$ cat config.mk
export PLATFORM = ihp-sg13g2
export DESIGN_NAME = snake_ram_arbiter
export DESIGN_NICKNAME = d
export VERILOG_FILES = /design/src/rtl/snake_pkg.sv /design/src/rtl/snake_prio_sel.sv /design/src/rtl/snake_ram_arbiter.sv
export SDC_FILE = /design/constraint.sdc
export NUM_CORES = 1
export LEC_CHECK = 0
export ABC_AREA = 1
export BUFFER_PORTS_ARGS = -buffer_cell sg13g2_buf_2
export CORE_MARGIN = 30
export CORE_UTILIZATION = 35
export DETAILED_ROUTE_END_ITERATION = 6
export GPL_TIMING_DRIVEN = 0
export PLACE_DENSITY = 0.73
export REMOVE_ABC_BUFFERS = 1
export SETUP_SLACK_MARGIN = 0.1
export SYNTH_ARGS = -nofsm -noshare
export SYNTH_HDL_FRONTEND = slang
export SYNTH_SLANG_ARGS = --single-unit
export TNS_END_PERCENT = 5
$ cat constraint.sdc
create_clock -name clk -period 3.09 [get_ports clk]
set_input_delay 0.927 -clock clk [delete_from_list [all_inputs] [get_ports clk]]
set_output_delay 0.927 -clock clk [all_outputs]
set_load 0.01 [all_outputs]
$ cat src/rtl/snake_pkg.sv
// Shared types and constants for the snake-body RAM arbiter and its priority selector.
package snake_pkg;

    typedef enum logic [1:0] {
        ST_IDLE   = 2'd0,
        ST_GRANT  = 2'd1,
        ST_LOCKED = 2'd2
    } state_t;

    localparam int REQ_VGA  = 0;
    localparam int REQ_MOV  = 1;
    localparam int REQ_FOOD = 2;

    localparam int DEF_ADDR_W = 10;
    localparam int DEF_DATA_W = 16;

endpackage

$ cat src/rtl/snake_prio_sel.sv
// One-hot winner select: VGA first, then movement, then food; a starved food request
// overtakes movement unless movement currently holds a lock.
module snake_prio_sel
    import snake_pkg::*;
(
    input  logic [2:0] i_pending,
    input  logic       i_starve,
    input  logic       i_lock,
    output logic [2:0] o_winner
);

    logic w_food_overtakes;

    assign w_food_overtakes = i_pending[REQ_FOOD] & i_starve & ~i_lock;

    always_comb begin
        o_winner = 3'b000;
        if (i_pending[REQ_VGA]) begin
            o_winner[REQ_VGA] = 1'b1;
        end else if (i_pending[REQ_MOV] && !w_food_overtakes) begin
            o_winner[REQ_MOV] = 1'b1;
        end else if (i_pending[REQ_FOOD]) begin
            o_winner[REQ_FOOD] = 1'b1;
        end
    end

endmodule

$ cat src/rtl/snake_ram_arbiter.sv
// Arbitrates the single-port snake-body RAM between VGA, movement and food requesters.
// Requests are sampled every edge; a requester still high on the edge after its ack presents a new request.
module snake_ram_arbiter
    import snake_pkg::*;
#(
    parameter int ADDR_W     = DEF_ADDR_W,
    parameter int DATA_W     = DEF_DATA_W,
    parameter int STARVE_MAX = 8,
    parameter int LOCK_MAX   = 16
) (
    input  logic              clk,
    input  logic              RST,
    input  logic              v_req,
    input  logic [ADDR_W-1:0] v_addr,
    input  logic              m_req,
    input  logic              m_we,
    input  logic [ADDR_W-1:0] m_addr,
    input  logic [DATA_W-1:0] m_wdata,
    input  logic              m_lock,
    input  logic              f_req,
    input  logic [ADDR_W-1:0] f_addr,
    output logic [2:0]        ack,
    output logic [2:0]        rvalid,
    output logic [DATA_W-1:0] rdata,
    output logic [ADDR_W-1:0] ram_addr,
    output logic              ram_wr_en,
    output logic              ram_rd_en,
    output logic [DATA_W-1:0] ram_wdata,
    input  logic [DATA_W-1:0] ram_rdata,
    output logic              busy
);

    localparam int LCNT_W = $clog2(LOCK_MAX + 1);

    state_t            r_state;
    logic              r_armed;
    logic [3:0]        r_starve;
    logic [LCNT_W-1:0] r_lock_cnt;
    logic [2:0]        r_ack;
    logic [2:0]        r_rvalid;
    logic [ADDR_W-1:0] r_ram_addr;
    logic              r_ram_wr_en;
    logic              r_ram_rd_en;
    logic [DATA_W-1:0] r_ram_wdata;

    logic [2:0]        w_pending;
    logic [2:0]        w_winner;
    logic              w_starved;
    logic              w_locked;
    logic              w_mov_write;
    logic              w_lock_next;
    logic              w_hold_lock;
    logic [LCNT_W-1:0] w_next_cnt;

    assign w_pending   = r_armed ? {f_req, m_req, v_req} : 3'b000;
    assign w_starved   = (r_starve >= 4'(STARVE_MAX));
    assign w_locked    = (r_state == ST_LOCKED);
    assign w_mov_write = w_winner[REQ_MOV] & m_we;
    assign w_next_cnt  = w_locked ? r_lock_cnt + LCNT_W'(1) : LCNT_W'(1);
    assign w_lock_next = w_winner[REQ_MOV] & m_lock & (w_next_cnt < LCNT_W'(LOCK_MAX));
    // A VGA read may slip in during a lock without breaking it.
    assign w_hold_lock = w_locked & w_winner[REQ_VGA] & m_req & m_lock;

    snake_prio_sel u_prio_sel (
        .i_pending (w_pending),
        .i_starve  (w_starved),
        .i_lock    (w_locked),
        .o_winner  (w_winner)
    );

    // The first clock after reset only arms the sampler, so the first grant lands two cycles after release.
    always_ff @(posedge clk or posedge RST) begin
        if (RST) begin
            r_state     <= ST_IDLE;
            r_armed     <= 1'b0;
            r_starve    <= 4'd0;
            r_lock_cnt  <= '0;
            r_ack       <= 3'b000;
            r_rvalid    <= 3'b000;
            r_ram_addr  <= '0;
            r_ram_wr_en <= 1'b0;
            r_ram_rd_en <= 1'b0;
            r_ram_wdata <= '0;
        end else begin
            r_armed     <= 1'b1;
            r_ack       <= w_winner;
            r_ram_wr_en <= w_mov_write;
            r_ram_rd_en <= (|w_winner) & ~w_mov_write;
            r_rvalid    <= r_ram_rd_en ? r_ack : 3'b000;

            if (w_winner[REQ_VGA]) begin
                r_ram_addr <= v_addr;
            end else if (w_winner[REQ_MOV]) begin
                r_ram_addr <= m_addr;
            end else if (w_winner[REQ_FOOD]) begin
                r_ram_addr <= f_addr;
            end

            if (w_mov_write) begin
                r_ram_wdata <= m_wdata;
            end

            if (!w_pending[REQ_FOOD] || w_winner[REQ_FOOD]) begin
                r_starve <= 4'd0;
            end else if (!w_starved) begin
                r_starve <= r_starve + 4'd1;
            end

            if (w_lock_next) begin
                r_state    <= ST_LOCKED;
                r_lock_cnt <= w_next_cnt;
            end else if (w_hold_lock) begin
                r_state    <= ST_LOCKED;
            end else begin
                r_lock_cnt <= '0;
                r_state    <= (|w_winner) ? ST_GRANT : ST_IDLE;
            end
        end
    end

    assign ack       = r_ack;
    assign rvalid    = r_rvalid;
    assign rdata     = (|r_rvalid) ? ram_rdata : '0;
    assign ram_addr  = r_ram_addr;
    assign ram_wr_en = r_ram_wr_en;
    assign ram_rd_en = r_ram_rd_en;
    assign ram_wdata = r_ram_wdata;
    assign busy      = w_locked | r_ram_rd_en;

endmodule

## Word level (Yosys, flattened, before mapping)

Index checks and enable logic that the tools add are counted.

- Equality and inequality tests: 3
- Divide/modulo/power cells: 0
- Multiply operators: 0
- $add $sub $neg: 2
- Shifts and indexed selects: 0
- Magnitude comparators: 2
- Bitwise gates (word level): 12
- Multiplexer cells: 19
- Reductions and logical operators: 7

Operators by type and width:

| kind | number |
|---|---|
| two-way mux 10 bit | 3 |
| two-way mux 16 bit | 1 |
| two-way mux 5 bit | 3 |
| AND 1 bit | 9 |
| two-way mux 4 bit | 2 |
| two-way mux 2 bit | 3 |
| two-way mux 3 bit | 2 |
| OR reduction 3 bit | 2 |
| adder 5 x 1 -> 5 bit (second input constant) | 1 |
| less-than comparator 5 bit (second input constant) | 1 |
| two-way mux 1 bit | 5 |
| adder 4 x 1 -> 4 bit (second input constant) | 1 |
| >= comparator 4 bit (second input constant) | 1 |
| != test 2 bit (second input constant) | 2 |
| nonzero test 3 bit | 1 |
| equality test 2 bit (second input constant) | 1 |
| logical NOT 1 bit | 2 |
| inverter 1 bit | 2 |
| logical AND 1 bit | 1 |
| logical OR 1 bit | 1 |
| bitwise OR 1 bit | 1 |

- Input port bits: 69
- Output and inout bits: 51
- Logic and storage cells: 55
- ROM bits: 0
- Memories kept: 0
- RAM bits: 0
- Register bits: 46
- Latch bits: 0

## Longest topological paths before layout

Gate-level depths: netlist (run 1).

- Word-level depth: 11
- Gate-level depth with buffers: 10
- Depth with buffers taken out: 9

## Hierarchy

Synthesis (run 1) repeated with hierarchy kept, for this count alone.

- Cell total of the unflattened synthesis: 216
- Area, all modules: 3848.0 µm²

By module, submodules not included:

| module | cells each | area each (µm²) | seq. area each (µm²) | instances |
|---|---|---|---|---|
| snake_ram_arbiter | 209 | 3791.7 | 2204.5 | 1 |
| snake_prio_sel | 7 | 56.2 | 0.0 | 1 |

## Worst setup path before layout (run 1)

OpenSTA, ideal clock, no wires.

- Kind: input-to-output
- Start point: input port ram_rdata[0]
- End point: output port rdata[0]
- Path slack: 1.119 ns
- Data arrival time: 1.044 ns
- Stages on the path: 1
- Cells stage by stage: nor2b_1

- Longest elaborated chain between the ends: 1

RTL lines:

| what | line | source |
|---|---|---|
| from (decl) | snake_ram_arbiter.sv:29 | `input logic [DATA_W-1:0] ram_rdata,` |
| two-way mux 16 bit | snake_ram_arbiter.sv:123 | `assign rdata = (\|r_rvalid) ? ram_rdata : '0;` |
| to (decl) | snake_ram_arbiter.sv:24 | `output logic [DATA_W-1:0] rdata,` |

Every way passes these cells.

## Worst setup path in the final report (run 1)

- Start point: input port f_req
- End point: register r_ram_wdata[7], in the netlist ram_wdata[7]

- Longest elaborated chain between the ends: 8

RTL lines:

| what | line | source |
|---|---|---|
| from (decl) | snake_ram_arbiter.sv:20 | `input logic f_req,` |
| two-way mux 3 bit | snake_ram_arbiter.sv:55 | `assign w_pending = r_armed ? {f_req, m_req, v_req} : 3'b000;` |
| AND 1 bit (2 in a row) | snake_prio_sel.sv:14 | `assign w_food_overtakes = i_pending[REQ_FOOD] & i_starve & ~i_lock;` |
| logical NOT 1 bit | snake_prio_sel.sv:20 | `end else if (i_pending[REQ_MOV] && !w_food_overtakes) begin` |
| logical AND 1 bit | snake_prio_sel.sv:20 |  |
| two-way mux 1 bit | snake_prio_sel.sv:20 |  |
| two-way mux 2 bit | snake_prio_sel.sv:18 | `if (i_pending[REQ_VGA]) begin` |
| named net u_prio_sel.o_winner[1] | snake_prio_sel.sv:9 | `output logic [2:0] o_winner` |
| AND 1 bit | snake_ram_arbiter.sv:58 | `assign w_mov_write = w_winner[REQ_MOV] & m_we;` |
| to (signal assigned) | snake_ram_arbiter.sv:100 | `r_ram_wdata <= m_wdata;` |
| to (decl) | snake_ram_arbiter.sv:44 | `logic [DATA_W-1:0] r_ram_wdata;` |

The timed path passes the listed nets, and every way through them passes these cells.
A chain may end at the register's enable or synchronous reset.

==> results.py, run 1 <==
metrics = {
    "placed_design": {
        "io_buffers": 119,
        "hpwl_um": 9540,
        "dpl_cell_area_mm2": 0.00517,
        "gp_congestion": 0.621,
    },
    "clocking": {
        "cts-resized-gates": 0,
        "cts_tree": "built",
        "clock_latency_ps": 220,
        "postCtsSetupRepairBufs": 0,
        "htree_levels": 3,
        "clock-sinks": 45,
        "cts_buffers": 9,
        "cts_root_buf": "buf_4",
        "ctsHoldBuffers": 0,
        "clk_pin_slew_ps": 40,
        "cts_buffer_depth": 2,
    },
    "floorplanning": {
        "die_x_um": 167,
        "taps": 0,
        "core_area_mm2": 0.0112,
        "die_h_um": 167,
        "start_util_pct": 35.6,
        "die-area_mm2": 0.0278,
        "io_pins": 120,
        "num_rows": 28,
    },
    "status": {
        "outcome": "completed",
    },
    "worst_setup_path": {
        "crit_family": "buffers and inverters",
        "crit_top_cell": "buf_1",
        "cp_max_fo": 8,
        "required_ps": 3180,
        "slowest_delay_ps": 240,
        "cp-end-kind": "register",
        "crit_buf_inv": 7,
        "startpoint_type": "input pin",
        "worstSetupPathType": "input pin to register",
        "cpMaxStageDelayCell": "buf_1",
        "crit_arrival_ps": 2470,
        "crit_chain": "buf_2 > nand2_2 > nor2b_1 > nand2_1 > buf_1 > nand3_1 > buf_1 > inv_2 > nand2_2 > buf_1 > buf_1 > buf_1 > nand2_1 > o21ai_1",
    },
    "power": {
        "intPower_mw": 1.07,
        "power_mw": 1.31,
        "p_leak_nw": 394,
        "p_clk_share_pct": 17.7,
        "power_frac_comb_pct": 15.0,
        "p_switching_mw": 0.247,
        "swShare_pct": 18.8,
        "power.density_mw_per_mm2": 247,
        "seqPwrFrac_pct": 67.2,
        "peakVddDrop_mv": 3.70,
    },
    "synthesis": {
        "ys_top_cells_by_area": "dfrbpq_1 (55%), nand2_1 (13%), inv_1 (5.0%), o21ai_1 (4.5%), nor2b_1 (4.3%)",
        "synth_commonest_cells": "nand2_1 (74), dfrbpq_1 (45), inv_1 (37)",
        "seq_area_frac_synth_pct": 55.2,
        "avgSynthCellArea_um2": 15.0,
        "synth_most_common_cell": "nand2_1",
        "ys.flop_type": "dfrbpq_1",
        "synth_top_area_share_pct": 55.2,
        "synth_seq_cells": 45,
        "syn_area_mm2": 0.00399,
        "yosysWarnings": 1,
        "synth_top_area_cell": "dfrbpq_1",
        "ys_types": 23,
        "syn-instance-count": 267,
    },
    "layout": {
        "finalNetCount": 483,
        "fin_area_mm2": 0.00532,
        "diodes": 0,
        "drive_above_1_share_pct": 31.8,
        "nFillCells": 701,
        "area_delta_synth_final_pct": 33.3,
    },
    "routing": {
        "vias": 2204,
        "route.detailed.drc": 0,
        "postRouteAntennaNets": 0,
        "dr.pass1.iters": 4,
        "wl_per_cell_um": 27.2,
        "routed_wl_um": 11300,
        "drt_iter0_markers": 82,
        "avgViaCountPerCell": 5.31,
    },
    "global_routing": {
        "antenna_found_initial": 0,
        "grt_overflow_total": 0,
        "grt_pass1_vias": 2139,
        "grt_max_degree": 9,
        "grt.total_usage_pct": 5.33,
        "grt_pass1_wl_um": 16100,
    },
    "sta": {
        "drv_fanout": 0,
        "rsz0062_at_grt": "no",
        "period_needed_ps": 2380,
        "relSlewSlack_pct": 90.3,
        "finalSetupTns_ps": 0,
        "period_share_pct": 77.0,
        "max_freq_ghz": 0.421,
        "fin_skew_ps": 4.74,
        "worst_pin_slew_ps": 242,
        "final_hold_viol_count": 0,
        "slew_violations": 0,
        "setup_violations": 0,
    },
    "hold_path": {
        "hp-class": "register to register",
    },
    "job": {
        "drv_cap": 0,
    },
}
==> final cells by class <==
cell class | instances | area [um^2] | share of cell area [%]
clock buffer | 9 | 131 | 2.46
clock inverter | 3 | 16.3 | 0.307
inverter | 38 | 209 | 3.92
multi-input combinational | 171 | 1460 | 27.5
sequential | 45 | 2200 | 41.4
tie | 1 | 7.26 | 0.136
timing repair buffer | 148 | 1290 | 24.2
==> final timing paths <==
path / startpoint / to / slack [ps] / depth (start not counted)
max in group asynchronous: RST / ram_wdata[5] / 1290 / 5
worst min-delay path: ack[1] / rvalid[1] / 270 / 2
worst max-delay path: f_req / ram_wdata[7] / 710 / 14
min in group asynchronous: RST / ram_wdata[4] / 970 / 2
worst max register to register: r_armed / ram_wdata[7] / 1260 / 13
worst min register to register: ack[1] / rvalid[1] / 270 / 2
==> per-layer routing <==
metal | vias up | global-route usage (%) | wire length [um]
Metal1 | 1175 | - | -
Metal2 | 988 | 12.3 | 5550
Metal3 | 41 | 9.33 | 5600
Metal4 | 0 | 0 | 129
Metal5 | - | 0 | 0
==> worst reg2reg max path, stage delays in order (launching register included) <==
cell and delay [ps]:
dfrbpq_1 210, nand2_2 70, nor2b_1 70, nand2_1 90, buf_1 170, nand3_1 130, buf_1 240, inv_2 100
nand2_2 40, buf_1 100, buf_1 170, buf_1 200, nand2_1 80, o21ai_1 50
==> power groups by stage <==
stage | combinational, mW | clock [mW] | sequential, mW
after floorplan | 0.0694 | 0 | 0.904
after global placement | 0.190 | 0 | 0.893
after detailed placement | 0.202 | 0 | 0.893
after CTS | 0.203 | 0.245 | 0.884
after global routing | 0.220 | 0.265 | 0.888
final | 0.198 | 0.233 | 0.884
==> through the flow <==
step / hold WS (ps) / setup WS, ps / utilization (%) / std cells
6_report: 270 / 712 / 47.4 / 415
5_1_grt: 286 / 556 / 47.4 / 415
4_1_cts: 271 / 722 / 47.4 / 415
3_5_place_dp: 258 / 493 / 46.1 / 403
3_3_place_gp: 254 / 501 / 44.2 / 374
2_1_floorplan: 271 / 1050 / - / 255
==> registers in the layout (all words and copies together) (netlist names) <==
signal / flops
ack: 3
r_armed: 1
r_lock_cnt: 4
r_starve: 4
r_state: 2
ram_addr: 10
ram_rd_en: 1
ram_wdata: 16
ram_wr_en: 1
rvalid: 3
==> kinds of logic (layout without fill, tap and decap cells) <==
group                  count (synthesis)  in the layout  share of synthesized area, %
XOR/XNOR                               3              3                          1.09
AO/OA/AOI/OAI                         34             34                          7.82
flip-flops                            45             45                          55.2
other                                  1              1                         0.182
buffers and inverters                 50            198                          7.95
AND/OR/NAND/NOR                      134            134                          27.7
==> layout by cell type, fill, tap and decap left out, types with 9 or more instances in the layout <==
master	synthesis	routed
dfrbpq_1	45	45
nor2b_1	19	19
nand2_1	74	74
buf_4	2	9
buf_1	6	29
nand3_1	14	14
a21oi_1	13	13
nand4_1	11	11
inv_1	37	40
o21ai_1	20	20
buf_2	4	119
No activity file was read; power rests on OpenSTA's default activity.
==> inputs of run 2 (changes only) <==
- clock period: 3.09 -> 2.2 ns (I/O delays scaled with it)
==> run 2 against run 1 <==
Effect of this change: clock power increased by 41%; design area grew 0.10%; utilization is essentially flat; largest power group unchanged; flip-flop and latch count unchanged; register-to-register slack lost 730 ps; global-route usage is essentially flat; critical path type unchanged.
==> results.py, run 2 (same netlist as run 1, synthesis figures left out) <==
metrics = {
    "worst_setup_path": {
        "startpoint_type": "input pin",
        "r2r_start": "r_state[0]",
        "r2r-end": "ram_wdata[15]",
        "cpMaxStageDelayCell": "nand3_1",
        "r2r_cells": 11,
        "crit_buf_inv": 7,
        "cp_max_fo": 8,
        "cp-end-kind": "register",
        "crit_family": "buffers and inverters",
        "slowest_delay_ps": 210,
        "worstSetupPathType": "input pin to register",
        "crit_arrival_ps": 2000,
        "rrSetupSlack_ps": 530,
        "crit_top_cell": "buf_2",
        "required_ps": 2290,
        "crit_chain": "buf_2 > nand2_2 > nor2b_1 > nand2_1 > buf_1 > nand3_1 > buf_2 > inv_2 > nand2_2 > buf_1 > buf_2 > buf_2 > o21ai_1",
    },
    "floorplanning": {
        "num_rows": 28,
        "taps": 0,
        "die-area_mm2": 0.0278,
        "die_h_um": 167,
        "start_util_pct": 35.6,
        "die_x_um": 167,
        "core_area_mm2": 0.0112,
        "io_pins": 120,
    },
    "layout": {
        "drive_above_1_share_pct": 32.5,
        "seqCellArea_mm2": 0.00220,
        "layout_commonest_cell": "buf_2",
        "largest_reg_flops": 16,
        "area_delta_synth_final_pct": 33.4,
        "fin_area_mm2": 0.00533,
        "multi_input_area_mm2": 0.00146,
        "utilization_pct": 47.4,
        "nFillCells": 703,
        "finalNonFillerCells": 415,
        "finalNetCount": 483,
        "diodes": 0,
        "final_cell_mix": "buf_2 (122), nand2_1 (74), dfrbpq_1 (45)",
    },
    "sta": {
        "period_needed_ps": 1910,
        "slew_violations": 0,
        "relSlewSlack_pct": 90.1,
        "max_freq_ghz": 0.524,
        "drv_fanout": 0,
        "setup_violations": 0,
        "timing.final.ws_setup_ps": 292,
        "worst_pin_slew_ps": 247,
        "rsz0062_at_grt": "no",
        "finalSetupTns_ps": 0,
        "fin_skew_ps": 4.83,
        "fin_hold_ws_ps": 267,
        "period_share_pct": 86.7,
        "final_hold_viol_count": 0,
    },
    "clocking": {
        "clk_pin_slew_ps": 40,
        "htree_levels": 3,
        "cts_root_buf": "buf_4",
        "clock-sinks": 45,
        "cts_buffer_depth": 2,
        "cts_tree": "built",
        "clock_latency_ps": 220,
        "cts_buffers": 9,
    },
    "routing": {
        "postRouteAntennaNets": 0,
        "vias": 2194,
        "avgViaCountPerCell": 5.29,
        "dr.pass1.iters": 4,
        "drt_iter0_markers": 74,
        "routed_wl_um": 11300,
        "wl_per_cell_um": 27.2,
        "route.detailed.drc": 0,
    },
    "global_routing": {
        "grt_pass1_wl_um": 16100,
        "grt_pass1_vias": 2137,
        "grt_max_degree": 9,
        "antenna_found_initial": 0,
        "grt.total_usage_pct": 5.34,
        "grt_overflow_total": 0,
    },
    "power": {
        "power.density_mw_per_mm2": 347,
        "peakVddDrop_mv": 5.24,
        "power_mw": 1.85,
        "p_leak_nw": 393,
    },
    "placed_design": {
        "dp_slack_ps": -130,
        "dp.cells": 403,
        "io_buffers": 119,
        "hpwl_um": 9540,
        "dpl_cell_area_mm2": 0.00517,
        "gp_congestion": 0.621,
    },
    "hold_path": {
        "worstHoldPathCells": 2,
        "hp-class": "register to register",
        "min_from": "ack[1]",
        "min_to": "rvalid[1]",
    },
    "status": {
        "outcome": "completed",
    },
    "job": {
        "drv_cap": 0,
    },
}
==> run 2: repair_timing <==
item | CTS | global route
hold buffers | 0 | 0
resized for setup | 1 | 2
setup buffers | 0 | 0
endpoints found under the setup margin | 2 | 5
==> run 2: where the power goes <==
part | switching (mW) | total [mW] | internal, mW
Clock | 0.174 | 0.329 | 0.154
Sequential | 0.0285 | 1.24 | 1.21
Combinational | 0.145 | 0.278 | 0.133
Total | 0.348 | 1.85 | 1.50
==> run 2: layer usage <==
| layer | routed length (um) | track usage (%) | vias to the layer above |
|---|---|---|---|
| Metal1 | - | - | 1178 |
| Metal2 | 5520 | 12.3 | 977 |
| Metal3 | 5620 | 9.32 | 39 |
| Metal4 | 145 | 0 | 0 |
| Metal5 | 0 | 0 | - |
==> run 2: worst register-to-register path, stage delays in order (launching register included) <==
cell	delay [ps]
dfrbpq_1	180
nand2b_1	130
nand2_1	90
buf_1	180
nand3_1	210
buf_2	200
inv_2	70
nand2_2	40
buf_1	100
buf_2	120
buf_2	130
o21ai_1	100
==> run 2: worst max path at each step <==
stage	startpoint	end	slack [ps]	depth (start not counted)
after floorplan	f_req	ram_wdata[0]	420	7
after global placement	f_req	ram_wdata[11]	-120	8
after detailed placement	f_req	ram_wdata[7]	-130	14
after CTS	f_req	ram_wdata[7]	180	14
after global routing	f_req	ram_wdata[15]	150	13
final	f_req	ram_wdata[15]	290	13
==> run 2: area by class of cell <==
type	instances	area share [%]
Clock buffer	9	2.45
Clock inverter	3	0.307
Inverter	38	3.92
Multi-Input combinational cell	171	27.5
Sequential cell	45	41.4
Tie cell	1	0.136
Timing Repair Buffer	148	24.3
==> inputs of run 3 (changes only) <==
- CORE_ASPECT_RATIO: unset -> 0.5
- CORE_UTILIZATION: 35 -> 47
- GPL_TIMING_DRIVEN: 0 -> unset
- PLACE_DENSITY: 0.73 -> 0.91
==> run 3 against run 2 <==
Effect of this change: design area is 0.92% lower; clock skew is 2.0 ps lower; non-clock buffer count is 6 lower; sequential power hardly changed; first-iteration DRC count is 34% higher; clock power is 3% lower; fmax is 11% higher; flip-flop and latch count stayed put; register-to-register slack better by 230 ps; critical path depth is 8 lower; worst setup slack better by 190 ps; utilization is 16 points higher; critical endpoint is now rdata[9]; largest power group unchanged.
==> results.py, run 3 (same netlist as run 1, synthesis figures left out) <==
metrics = {
    "clocking": {
        "ctsHoldBuffers": 0,
        "cts-resized-gates": 0,
        "clk_pin_slew_ps": 40,
        "clock-sinks": 45,
        "clock_latency_ps": 230,
        "cts_tree": "built",
        "cts_buffers": 9,
        "htree_levels": 3,
        "cts_root_buf": "buf_4",
        "cts_buffer_depth": 2,
        "postCtsSetupRepairBufs": 0,
    },
    "global_routing": {
        "grtUsagemetal2_pct": 15.0,
        "grtUsagemetal3_pct": 9.33,
        "grt_max_degree": 9,
        "grt_overflow_total": 0,
        "grt_pass1_wl_um": 15700,
        "grt_pass1_vias": 2159,
        "antenna_found_initial": 0,
        "grt_use_metal4_pct": 0.261,
        "grt.busiest_layer": "Metal2",
        "grt.total_usage_pct": 5.97,
    },
    "routing": {
        "drt_iter0_markers": 99,
        "dr.pass1.iters": 4,
        "postRouteAntennaNets": 0,
        "route.detailed.drc": 0,
        "avgViaCountPerCell": 5.15,
        "vias": 2106,
        "wl_per_cell_um": 26.1,
        "routed_wl_um": 10700,
    },
    "floorplanning": {
        "die-area_mm2": 0.0238,
        "core_area_mm2": 0.00836,
        "die_h_um": 125,
        "die_x_um": 190,
        "num_rows": 17,
        "taps": 0,
        "start_util_pct": 47.8,
        "io_pins": 120,
    },
    "hold_path": {
        "hp-class": "register to register",
        "min_from": "ack[0]",
        "worstHoldPathCells": 2,
        "min_to": "rvalid[0]",
    },
    "placed_design": {
        "dpl_cell_area_mm2": 0.00513,
        "hpwl_um": 9270,
        "io_buffers": 119,
        "gp_congestion": 0.623,
    },
    "worst_setup_path": {
        "worstSetupPathType": "register to primary output",
        "r2r_start": "r_armed",
        "r2r_cells": 10,
        "rrSetupSlack_ps": 760,
        "required_ps": 1540,
        "r2r-end": "ram_wdata[6]",
        "crit_arrival_ps": 1050,
        "startpoint_type": "register",
        "cp-end-kind": "primary output",
        "cp_max_fo": 8,
    },
    "layout": {
        "finalNetCount": 477,
        "drive_above_1_share_pct": 32.3,
        "utilization_pct": 63.1,
        "largest_reg_flops": 16,
        "fin_area_mm2": 0.00528,
        "diodes": 0,
        "final_cell_mix": "buf_2 (119), nand2_1 (74), dfrbpq_1 (45)",
        "layout_commonest_cell": "buf_2",
        "area_delta_synth_final_pct": 32.2,
    },
    "sta": {
        "drv_fanout": 0,
        "rsz0062_at_grt": "no",
        "final_hold_viol_count": 0,
        "setup_violations": 0,
        "max_freq_ghz": 0.583,
        "finalSetupTns_ps": 0,
        "worst_pin_slew_ps": 264,
        "relSlewSlack_pct": 89.5,
        "slew_violations": 0,
        "period_needed_ps": 1710,
        "fin_skew_ps": 2.80,
        "period_share_pct": 77.9,
    },
    "power": {
        "p_leak_nw": 225,
        "peakVddDrop_mv": 9.96,
        "power.density_mw_per_mm2": 348,
    },
    "status": {
        "outcome": "completed",
    },
    "job": {
        "drv_cap": 0,
    },
}
==> run 3: changes by cell type in the layout (fill, tap and decap cells not counted), sizes merged <==
| cell | change |
|---|---|
| buf | -6 |
==> run 3: through the flow <==
stage	hold WS (ps)	setup slack [ps]	total power, mW	cells
6_report	272	486	1.84	409
5_1_grt	297	369	1.92	409
4_1_cts	275	475	1.86	409
3_5_place_dp	263	276	1.54	397
3_3_place_gp	262	382	1.53	397
2_1_floorplan	271	422	1.37	255
==> run 3: worst max path at each step <==
stage          startpoint      endpoint  slack, ps  cells after the start
6_report        rvalid[0]      rdata[9]        490                      5
5_1_grt             f_req  ram_wdata[6]        370                     11
4_1_cts         rvalid[0]      rdata[0]        470                      5
3_5_place_dp        f_req  ram_wdata[6]        280                     11
3_3_place_gp        f_req  ram_wdata[6]        380                     10
2_1_floorplan       f_req  ram_wdata[0]        420                      7
==> run 3: critical path, cell delays in order (launching register included) <==
cell and delay, ps:
dfrbpq_1 190, nor3_1 130, buf_1 170, buf_1 180, nor2b_1 60, buf_2 90
==> run 3: final cells by class <==
class	count	area, um^2
clock buffer	9	131
clock inverter	3	16.3
fill	446	3080
inverter	38	209
multi-input combinational	171	1460
sequential	45	2200
tie	1	7.26
timing repair buffer	142	1250
==> run 3: routing by layer <==
layer	wire [um]	share of wire (%)
Metal3	4630	43
Metal2	5830	55
Metal4	213	2.0
Metal5	0	0
==> run 3: power breakdown <==
group / internal [mW] / switching (mW)
Combinational: 0.131 / 0.142
Clock: 0.154 / 0.166
Sequential: 1.21 / 0.0318
